## config.mk

```make
export PLATFORM = asap7
export DESIGN_NAME = bf16_acc
export DESIGN_NICKNAME = d
export VERILOG_FILES = /design/src/rtl/bf16_pkg.sv /design/src/rtl/bf16_add.sv /design/src/rtl/bf16_acc.sv
export SDC_FILE = /design/constraint.sdc
export NUM_CORES = 1
export LEC_CHECK = 0
export BUFFER_PORTS_ARGS = -buffer_cell BUFx2_ASAP7_75t_R
export CAP_MARGIN = 20
export CORE_MARGIN = 0.75
export CORE_UTILIZATION = 54
export CORNER = TC
export DETAILED_ROUTE_END_ITERATION = 7
export HOLD_SLACK_MARGIN = 6.0
export PLACE_DENSITY = 0.73
export SYNTH_ARGS = -nofsm -noshare
export SYNTH_HDL_FRONTEND = slang
export SYNTH_HIERARCHICAL = 1
export SYNTH_MINIMUM_KEEP_SIZE = 0
export SYNTH_SLANG_ARGS = --single-unit
```

## constraint.sdc

```tcl
# times in ps, capacitances in fF
create_clock -name clk -period 1520 [get_ports clk]
set_input_delay 304 -clock clk [delete_from_list [all_inputs] [get_ports clk]]
set_output_delay 304 -clock clk [all_outputs]
set_load 1 [all_outputs]
```

## src/rtl/bf16_pkg.sv

```systemverilog
// rtl/bf16_pkg.sv - shared bfloat16 types, constants and classification helpers
package bf16_pkg;

  typedef struct packed {
    logic       s;
    logic [7:0] e;
    logic [6:0] m;
  } bf16_t;

  localparam logic [15:0] BF16_POS_ZERO = 16'h0000;
  localparam logic [15:0] BF16_QNAN     = 16'h7FC0;
  localparam logic [7:0]  BF16_EXP_MAX  = 8'hFF;

  function automatic logic bf16_is_nan(input bf16_t v);
    return (v.e == BF16_EXP_MAX) && (v.m != 7'h00);
  endfunction

  function automatic logic bf16_is_inf(input bf16_t v);
    return (v.e == BF16_EXP_MAX) && (v.m == 7'h00);
  endfunction

endpackage

```

## src/rtl/bf16_add.sv

```systemverilog
// rtl/bf16_add.sv - combinational bfloat16 adder, round-to-nearest-even, subnormals kept
module bf16_add
  import bf16_pkg::*;
(
  input  bf16_t a_i,
  input  bf16_t b_i,
  output bf16_t y_o
);

  // Position of the leading one in an 11-bit word, 11 when the word is zero.
  function automatic logic [3:0] lzc11(input logic [10:0] v);
    logic [3:0] n;
    n = 4'd11;
    for (int i = 0; i <= 10; i++) begin
      if (v[i]) n = 4'(10 - i);
    end
    return n;
  endfunction

  bf16_t       big, sml;
  logic [7:0]  eb_big, eb_sml, d, limit, sh;
  logic [7:0]  sig_big, sig_sml;
  logic [21:0] wide;
  logic [10:0] shifted, a11, b11, n11;
  logic        lost, eff_sub, rnd;
  logic [11:0] sum12;
  logic [3:0]  lz;
  logic [9:0]  ex;
  logic [8:0]  sig9;
  logic [7:0]  sig;

  // Align the smaller operand with guard/round/sticky bits, add, normalise and round.
  always_comb begin
    y_o     = bf16_t'(BF16_POS_ZERO);
    big     = a_i;
    sml     = b_i;
    if ({b_i.e, b_i.m} > {a_i.e, a_i.m}) begin
      big = b_i;
      sml = a_i;
    end
    // Subnormals share the exponent of the smallest normal but have no hidden one.
    eb_big  = (big.e == 8'h00) ? 8'd1 : big.e;
    eb_sml  = (sml.e == 8'h00) ? 8'd1 : sml.e;
    sig_big = {big.e != 8'h00, big.m};
    sig_sml = {sml.e != 8'h00, sml.m};
    d       = eb_big - eb_sml;
    wide    = {sig_sml, 14'b0} >> d;
    shifted = wide[21:11];
    lost    = |wide[10:0];
    if (d >= 8'd22) begin
      shifted = 11'h000;
      lost    = |sig_sml;
    end
    a11     = {sig_big, 3'b000};
    b11     = {shifted[10:1], shifted[0] | lost};
    eff_sub = big.s ^ sml.s;
    sum12   = eff_sub ? ({1'b0, a11} - {1'b0, b11}) : ({1'b0, a11} + {1'b0, b11});
    ex      = {2'b00, eb_big};
    lz      = lzc11(sum12[10:0]);
    limit   = eb_big - 8'd1;
    sh      = 8'h00;
    n11     = sum12[10:0];
    if (sum12[11]) begin
      n11 = {sum12[11:2], sum12[1] | sum12[0]};
      ex  = ex + 10'd1;
    end else begin
      // Never normalise below the smallest exponent; the result then stays subnormal.
      sh  = (8'(lz) < limit) ? 8'(lz) : limit;
      n11 = sum12[10:0] << sh;
      ex  = ex - {2'b00, sh};
    end
    rnd  = n11[2] & (n11[1] | n11[0] | n11[3]);
    sig9 = {1'b0, n11[10:3]} + {8'h00, rnd};
    sig  = sig9[7:0];
    if (sig9[8]) begin
      sig = 8'h80;
      ex  = ex + 10'd1;
    end

    if (bf16_is_nan(a_i) || bf16_is_nan(b_i) ||
        (bf16_is_inf(a_i) && bf16_is_inf(b_i) && (a_i.s != b_i.s))) begin
      y_o = bf16_t'(BF16_QNAN);
    end else if (bf16_is_inf(a_i)) begin
      y_o = a_i;
    end else if (bf16_is_inf(b_i)) begin
      y_o = b_i;
    end else if (sum12 == 12'h000) begin
      // Exact cancellation gives +0; only (-0)+(-0) keeps the negative sign.
      y_o = '{s: big.s & sml.s, e: 8'h00, m: 7'h00};
    end else if (ex >= 10'd255) begin
      y_o = '{s: big.s, e: BF16_EXP_MAX, m: 7'h00};
    end else begin
      y_o = '{s: big.s, e: (sig[7] ? ex[7:0] : 8'h00), m: sig[6:0]};
    end
  end

endmodule

```

## src/rtl/bf16_acc.sv

```systemverilog
// rtl/bf16_acc.sv - streaming bfloat16 frame accumulator; option macro BF16_ACC_NAN_STICKY_EN
module bf16_acc
  import bf16_pkg::*;
#(
  parameter int CNT_W = 8
) (
  input  logic             clk,
  input  logic             nreset,
  input  logic             in_valid_i,
  output logic             in_ready_o,
  input  logic             in_last_i,
  input  logic             s_i,
  input  logic [7:0]       e_i,
  input  logic [6:0]       m_i,
  output logic             out_valid_o,
  input  logic             out_ready_i,
  output logic             s_o,
  output logic [7:0]       e_o,
  output logic [6:0]       m_o,
  output logic [CNT_W-1:0] cnt_o
);

  bf16_t            x_q, x_d;
  logic             x_last_q, x_last_d;
  logic             x_vld_q, x_vld_d;
  bf16_t            acc_q, acc_d;
  logic [CNT_W-1:0] cnt_q, cnt_d;
  logic             out_valid_q, out_valid_d;
  bf16_t            res_q, res_d;
  logic [CNT_W-1:0] res_cnt_q, res_cnt_d;
  logic             rdy_en_q, rdy_en_d;
`ifdef BF16_ACC_NAN_STICKY_EN
  logic             nan_q, nan_d;
  logic             fold_nan;
`endif

  bf16_t            sum;
  bf16_t            fold_acc, fold_res;
  logic [CNT_W-1:0] cnt_inc;
  logic             in_hs, out_hs;

  bf16_add u_add (
    .a_i (acc_q),
    .b_i (x_q),
    .y_o (sum)
  );

  // Hold off while the frame's last operand is pending or its result is unconsumed.
  assign in_ready_o  = rdy_en_q & ~(x_vld_q & x_last_q) & ~out_valid_q;
  assign in_hs       = in_valid_i & in_ready_o;
  assign out_hs      = out_valid_q & out_ready_i;
  assign out_valid_o = out_valid_q;
  assign s_o         = res_q.s;
  assign e_o         = res_q.e;
  assign m_o         = res_q.m;
  assign cnt_o       = res_cnt_q;
  assign rdy_en_d    = 1'b1;

  // Next-state: capture operand, fold the previous one, publish and clear at frame end.
  always_comb begin
    cnt_inc  = (cnt_q == {CNT_W{1'b1}}) ? cnt_q : cnt_q + CNT_W'(1);
`ifdef BF16_ACC_NAN_STICKY_EN
    fold_nan = nan_q | bf16_is_nan(sum);
    fold_acc = nan_q ? acc_q : sum;
    fold_res = fold_nan ? bf16_t'(BF16_QNAN) : sum;
    nan_d    = nan_q;
`else
    fold_acc = sum;
    fold_res = sum;
`endif
    x_vld_d     = in_hs;
    x_d         = in_hs ? bf16_t'{s: s_i, e: e_i, m: m_i} : x_q;
    x_last_d    = in_hs ? in_last_i : x_last_q;
    acc_d       = acc_q;
    cnt_d       = cnt_q;
    res_d       = res_q;
    res_cnt_d   = res_cnt_q;
    out_valid_d = out_hs ? 1'b0 : out_valid_q;
    if (x_vld_q) begin
      acc_d = fold_acc;
      cnt_d = cnt_inc;
`ifdef BF16_ACC_NAN_STICKY_EN
      nan_d = fold_nan;
`endif
      if (x_last_q) begin
        res_d       = fold_res;
        res_cnt_d   = cnt_inc;
        out_valid_d = 1'b1;
        acc_d       = bf16_t'(BF16_POS_ZERO);
        cnt_d       = '0;
`ifdef BF16_ACC_NAN_STICKY_EN
        nan_d       = 1'b0;
`endif
      end
    end
  end

  // State registers; reset empties the pipeline and discards any partial sum.
  always_ff @(posedge clk or negedge nreset) begin
    if (!nreset) begin
      x_q         <= bf16_t'(BF16_POS_ZERO);
      x_last_q    <= 1'b0;
      x_vld_q     <= 1'b0;
      acc_q       <= bf16_t'(BF16_POS_ZERO);
      cnt_q       <= '0;
      out_valid_q <= 1'b0;
      res_q       <= bf16_t'(BF16_POS_ZERO);
      res_cnt_q   <= '0;
      rdy_en_q    <= 1'b0;
`ifdef BF16_ACC_NAN_STICKY_EN
      nan_q       <= 1'b0;
`endif
    end else begin
      x_q         <= x_d;
      x_last_q    <= x_last_d;
      x_vld_q     <= x_vld_d;
      acc_q       <= acc_d;
      cnt_q       <= cnt_d;
      out_valid_q <= out_valid_d;
      res_q       <= res_d;
      res_cnt_q   <= res_cnt_d;
      rdy_en_q    <= rdy_en_d;
`ifdef BF16_ACC_NAN_STICKY_EN
      nan_q       <= nan_d;
`endif
    end
  end

endmodule

```

# == Word-level counts from Yosys, hierarchy flattened ==
# Index checks and enable logic that the tools add are counted.
# totals
reg_bits,68
latchBits,0
mem_bits_rw,0
romBits,0
output_inout_bits,26
elab_cells,103
n_memories,0
# classes
n_addsub,9
mul,0
div_mod_pow,0
magnitude_cmp,4
eq_ne,4
shift,2
mux,35
n_bitwise,14
n_reduce_logical,20
# op_table
operator,n
$mux W16,7
$mux W8,7
$mux W4,8
$eq A8 B8 Y1 const B,3
$mux W11,2
$shr A22 B8 Y22,1
$mux W10,2
$logic_not A8 Y1,2
$reduce_bool A8 Y1,2
$gt A15 B15 Y1,1
$mux W15,1
$logic_not A7 Y1,2
$reduce_bool A7 Y1,2
$add A11 B11 Y12,1
$logic_not A12 Y1,1
$mux W12,1
$sub A11 B11 Y12,1
$reduce_or A11 Y1,1
$shl A11 B8 Y11,1
$add A10 B1 Y10 const B,1
$ge A10 B8 Y1 const B,1
$add A8 B1 Y9,1
$add A8 B1 Y9 const B,1
$sub A8 B8 Y9,1
16 further kinds,37

# == Longest topological paths before layout ==
# depth
ltp_word,38
depth_mapped,41
ltp_nobuf,34

# == Hierarchy ==
# Netlist, hierarchy kept.
# modules_own_cells
module,n_inst,cells_each,area_each_um2
bf16_add,1,909,95.966
bf16_acc,1,288,43.784

# == Worst setup path after synthesis ==
# OpenSTA, ideal clock, no wires.
# synth_timing
path_type,register -> register
start,reg acc_q[9] (netlist bit)
end,"reg res_q, in the netlist e_o[0]"
setup_time_ps,19.2
arrival_time_ps,1269.9
slack_ps,230.9
path_stages_with_launch,40
synth_period_minus_slack_ps,1289.1
path_cell_list,DFFASRHQNx1 -> INVx1 -> BUFx4f -> XNOR2x2 -> AND4x1 -> BUFx3 -> AND4x1 -> AOI211x1 -> OA21x2 -> BUFx4f -> OR4x1 -> AND2x4 -> AO21x2 -> AO221x2 -> OR4x2 -> NOR2x1 -> BUFx3 -> AND2x2 -> [4 not listed] -> AO22x1 -> OR5x1 -> XNOR2x2 -> OR4x1 -> AO221x1 -> INVx1 -> BUFx3 -> MAJx2 -> MAJx2 -> FAx1 -> AO21x1 -> XOR2x2 -> AND3x1 -> AND3x1 -> AO31x2 -> OR2x2 -> AND2x2 -> AO21x1
# synth_rtl
element,line_no,text
start: declaration,bf16_acc.sv:26,"bf16_t acc_q, acc_d;"
start signal: assignment,bf16_acc.sv:104,acc_q <= bf16_t'(BF16_POS_ZERO);
end signal: assignment,bf16_acc.sv:107,res_q <= bf16_t'(BF16_POS_ZERO);
end signal: assignment,bf16_acc.sv:120,res_q <= res_d;
end: declaration,bf16_acc.sv:29,"bf16_t res_q, res_d;"

==> results list <==
- Result of the run: complete, no violations
- For this run, the register share of the synthesized area comes to 0.184.
* Via count of the first global-routing pass: 9,993
- Capturing point of the worst reg2reg path: e_o[0]
- Core Rows: 59
- Critical R2R Launch: x_q[10]
* Die span in y: 17.6 um
* Count of state elements after synthesis: 68
- Total I/O pin count: 47
* Final setup violating endpoints: 0
- Clock-pin slew was measured on the worst setup and hold paths at 26 ps.
- The first TritonRoute pass finished after 4 iterations.
- Clk buf depth: 2
- Yosys warnings: 33
* All-Layer GR Usage: 0.128
* Violation count after the first detailed-route iteration: 268
- Summed over all layers, the global routing overflow is 0.
- RePlAce Congestion: 0.614
- The clock drives 68 sinks.
- After synthesis the cells add up to 140 sq um.
- In the final layout, the share of cells above drive strength 1 is 0.331.
- For this block, the routed nets add up to 3280 um of wire.
- For this run, design rule violations remaining after detail routing come to 0.
- Inserted Clock Buffers: 9
- Die boundary width: 17.6 um
- Across the run, the number of max-cap violations was 0.
- Category of cells accounting for the largest share of critical-path delay: simple AND/OR/NAND/NOR gates
- Hold/Removal Path Class: reg -> reg
- The clock tree synthesis step divided the H-tree into 3 levels.
- Part of the cycle the worst path needs: 0.971
- TritonCTS clock tree: done
* Worst slew margin relative to its limit: 0.266
- Number of routed nets with antenna violations: 0
- For hold timing, the worst endpoint is cnt_o[7].
* Resized cells post-CTS: 0
* Most frequently used cell type in the post-synthesis netlist: AO21x1_ASAP7_75t_R
* Synth top cells by count: AO21x1_ASAP7_75t_R (129), INVx1_ASAP7_75t_R (116), AND2x2_ASAP7_75t_R (99)
- Critical path fanouts, max: 17
* Top_reg_cell synth: DFFASRHQNx1_ASAP7_75t_R
- The number of buffers and inverters on the critical path is 2.
- Count of inserted antenna diode cells: 0
- Entering global routing, the biggest net connects 69 pins.
- The worst register-to-register path has a depth of 34.
- The number of setup buffers added after CTS is 0.
- After detailed routing, the average wire length per cell comes to 2.37 um.
- CP Launch Type: flop
- Post-DR vias/cell: 8.39
* Setup TNS Final: 0 ps
- At the pin with the least slew margin, the transition time is 235 ps.
* Setup skew after layout: 4.84 ps
- The initial utilization of the core area, before any placement, comes to 0.547.
- Buffers placed on the I/O ports in this run total 46.
- Fraction of synthesis flops using an asynchronous set or reset pin: 1.00
* Arrival time at the worst endpoint: 1522 ps
- WS Path Type: reg -> reg
- By instance count, the cell type seen most on the critical path is AO21x1_ASAP7_75t_R.
- Number of nets in the layout: 1,284
- Number of instances on the worst hold path: 1
- The wire-length estimate of the detail-placed layout is 2600 um.
* RSZ-0062 raised after global routing: false
- Max frequency: 678 MHz
- Final worst path period need: 1476 ps
* Count of final hold-check violations: 0
- Largest cells by area after synthesis: DFFASRHQNx1_ASAP7_75t_R (18%), AO21x1_ASAP7_75t_R (8.1%), AND2x2_ASAP7_75t_R (6.2%), XNOR2x2_ASAP7_75t_R (5.7%), AND3x1_ASAP7_75t_R (4.9%)
- The worst setup path is captured at a flop.
* Wire length of the first global-routing pass: 5110 um
- The layout has 1,401 filler cells.
* Synth area leader: DFFASRHQNx1_ASAP7_75t_R
- CTS Hold Buffers Added: 0
* HP Start: cnt_o[7]
- The die covers 309 sq um.
* Area share of the leading cell type in the synthesized netlist: 0.184
- CP max stage delay: 81 ps
* Layout Area Growth over Synthesis: 4.35%
- Register-to-register path setup slack: 44 ps
* Placeable Area: 255 sq um
* Vias: 11,600
* Required time of the worst setup path: 1566 ps
* Cell count after synthesis: 1,197
* Root Buffer Master: BUFx4_ASAP7_75t_R
* Worst skew pair latency: 64 ps
- The largest individual stage delay along the critical path comes from the cell OR4x1_ASAP7_75t_R.
* Count of pins over their slew limit: 0
* Unique masters post-synth: 55
- After synthesis, the mean cell area works out to 0.117 sq um.
worst max-delay path by stage:
stage                        start     end  slack (ps)  depth (start not counted)
after floorplan           acc_q[9]  e_o[0]         231                         39
after CTS                  x_q[10]  e_o[0]          63                         36
final                      x_q[10]  e_o[0]          44                         34
after global placement      x_q[8]  e_o[0]          83                         35
after detailed placement   x_q[10]  e_o[0]          66                         36
after global routing       x_q[10]  e_o[0]           4                         32
flip-flops by register name (all words and copies together), names as in the netlist:
register and flops:
x_vld_q 1, m_o 7, out_valid_o 1, e_o 8
acc_q 16, s_o 1, x_q 16, rdy_en_q 1
x_last_q 1, cnt_q 8, cnt_o 8
cell usage in the layout (no fill, tap or decap), types with 28 or more instances in the layout:
cell / Yosys / final
TIEHIx1_ASAP7_75t_R: 1 / 69
AOI21x1_ASAP7_75t_R: 30 / 30
NOR2x1_ASAP7_75t_R: 38 / 38
OR4x1_ASAP7_75t_R: 33 / 33
AO21x1_ASAP7_75t_R: 129 / 129
OR3x1_ASAP7_75t_R: 54 / 54
XNOR2x2_ASAP7_75t_R: 50 / 50
OA211x2_ASAP7_75t_R: 28 / 28
NAND2x1_ASAP7_75t_R: 76 / 76
AND3x1_ASAP7_75t_R: 79 / 79
INVx1_ASAP7_75t_R: 116 / 116
DFFASRHQNx1_ASAP7_75t_R: 68 / 68
BUFx2_ASAP7_75t_R: 51 / 46
AND2x2_ASAP7_75t_R: 99 / 99
OA21x2_ASAP7_75t_R: 65 / 65
worst reg2reg max path, delay by kind of cell, from the launching register on:
family	cells	stage delay [ps]
AO/OA/AOI/OAI	12	447
XOR/XNOR	3	121
adder cells (fa/ha/maj)	1	61
buffers and inverters	2	88
flip-flops	1	59
AND/OR/NAND/NOR	16	682
kinds of logic after synthesis:
family	count (synthesis)	synth area share
AOI/OAI and AO/OA	391	0.328
xor gates and xnor gates	64	0.0739
adders and majority gates	14	0.0142
buffers and inverters	194	0.0843
DFF	68	0.184
other	1	0.000313
and+or+nand+nor	465	0.314
per-layer routing:
layer | global-route usage | vias up | wire [um]
M7 | 0 | - | 0
M2 | 0.324 | 6396 | 1230
M6 | 0 | 0 | 0
M5 | 0.0159 | 0 | 47
M1 | - | 4339 | -
M4 | 0.0194 | 60 | 356
M3 | 0.262 | 818 | 1650
per-stage QoR:
| step | setup slack (ps) | cells | area, sq um | hold slack, ps | util |
|---|---|---|---|---|---|
| final | 44.3 | 1384 | 146 | 57.1 | 0.571 |
| after global placement | 82.8 | 1368 | 144 | 57.6 | 0.565 |
| after CTS | 63.5 | 1384 | 146 | 57.1 | 0.571 |
| after global routing | 3.66 | 1384 | 146 | 58.4 | 0.571 |
| after detailed placement | 65.8 | 1368 | 144 | 58.1 | 0.565 |
| after floorplan | 231 | 1265 | 143 | 56.1 | - |
final cells by class:
cell class              count  area (sq um)  share of cell area
repair buffers             61          4.67              0.0320
tie cells                  69          3.02              0.0207
clock inverters             7         0.627             0.00430
flip-flops and latches     68          25.8               0.177
well taps                 118          3.44              0.0236
clock buffers               9         0.919             0.00630
multi-input cells         934           102               0.700
inverters                 118          5.23              0.0359
Power is not shown: default switching activity piles up to over one toggle a cycle in this logic, so the estimate is an artifact.
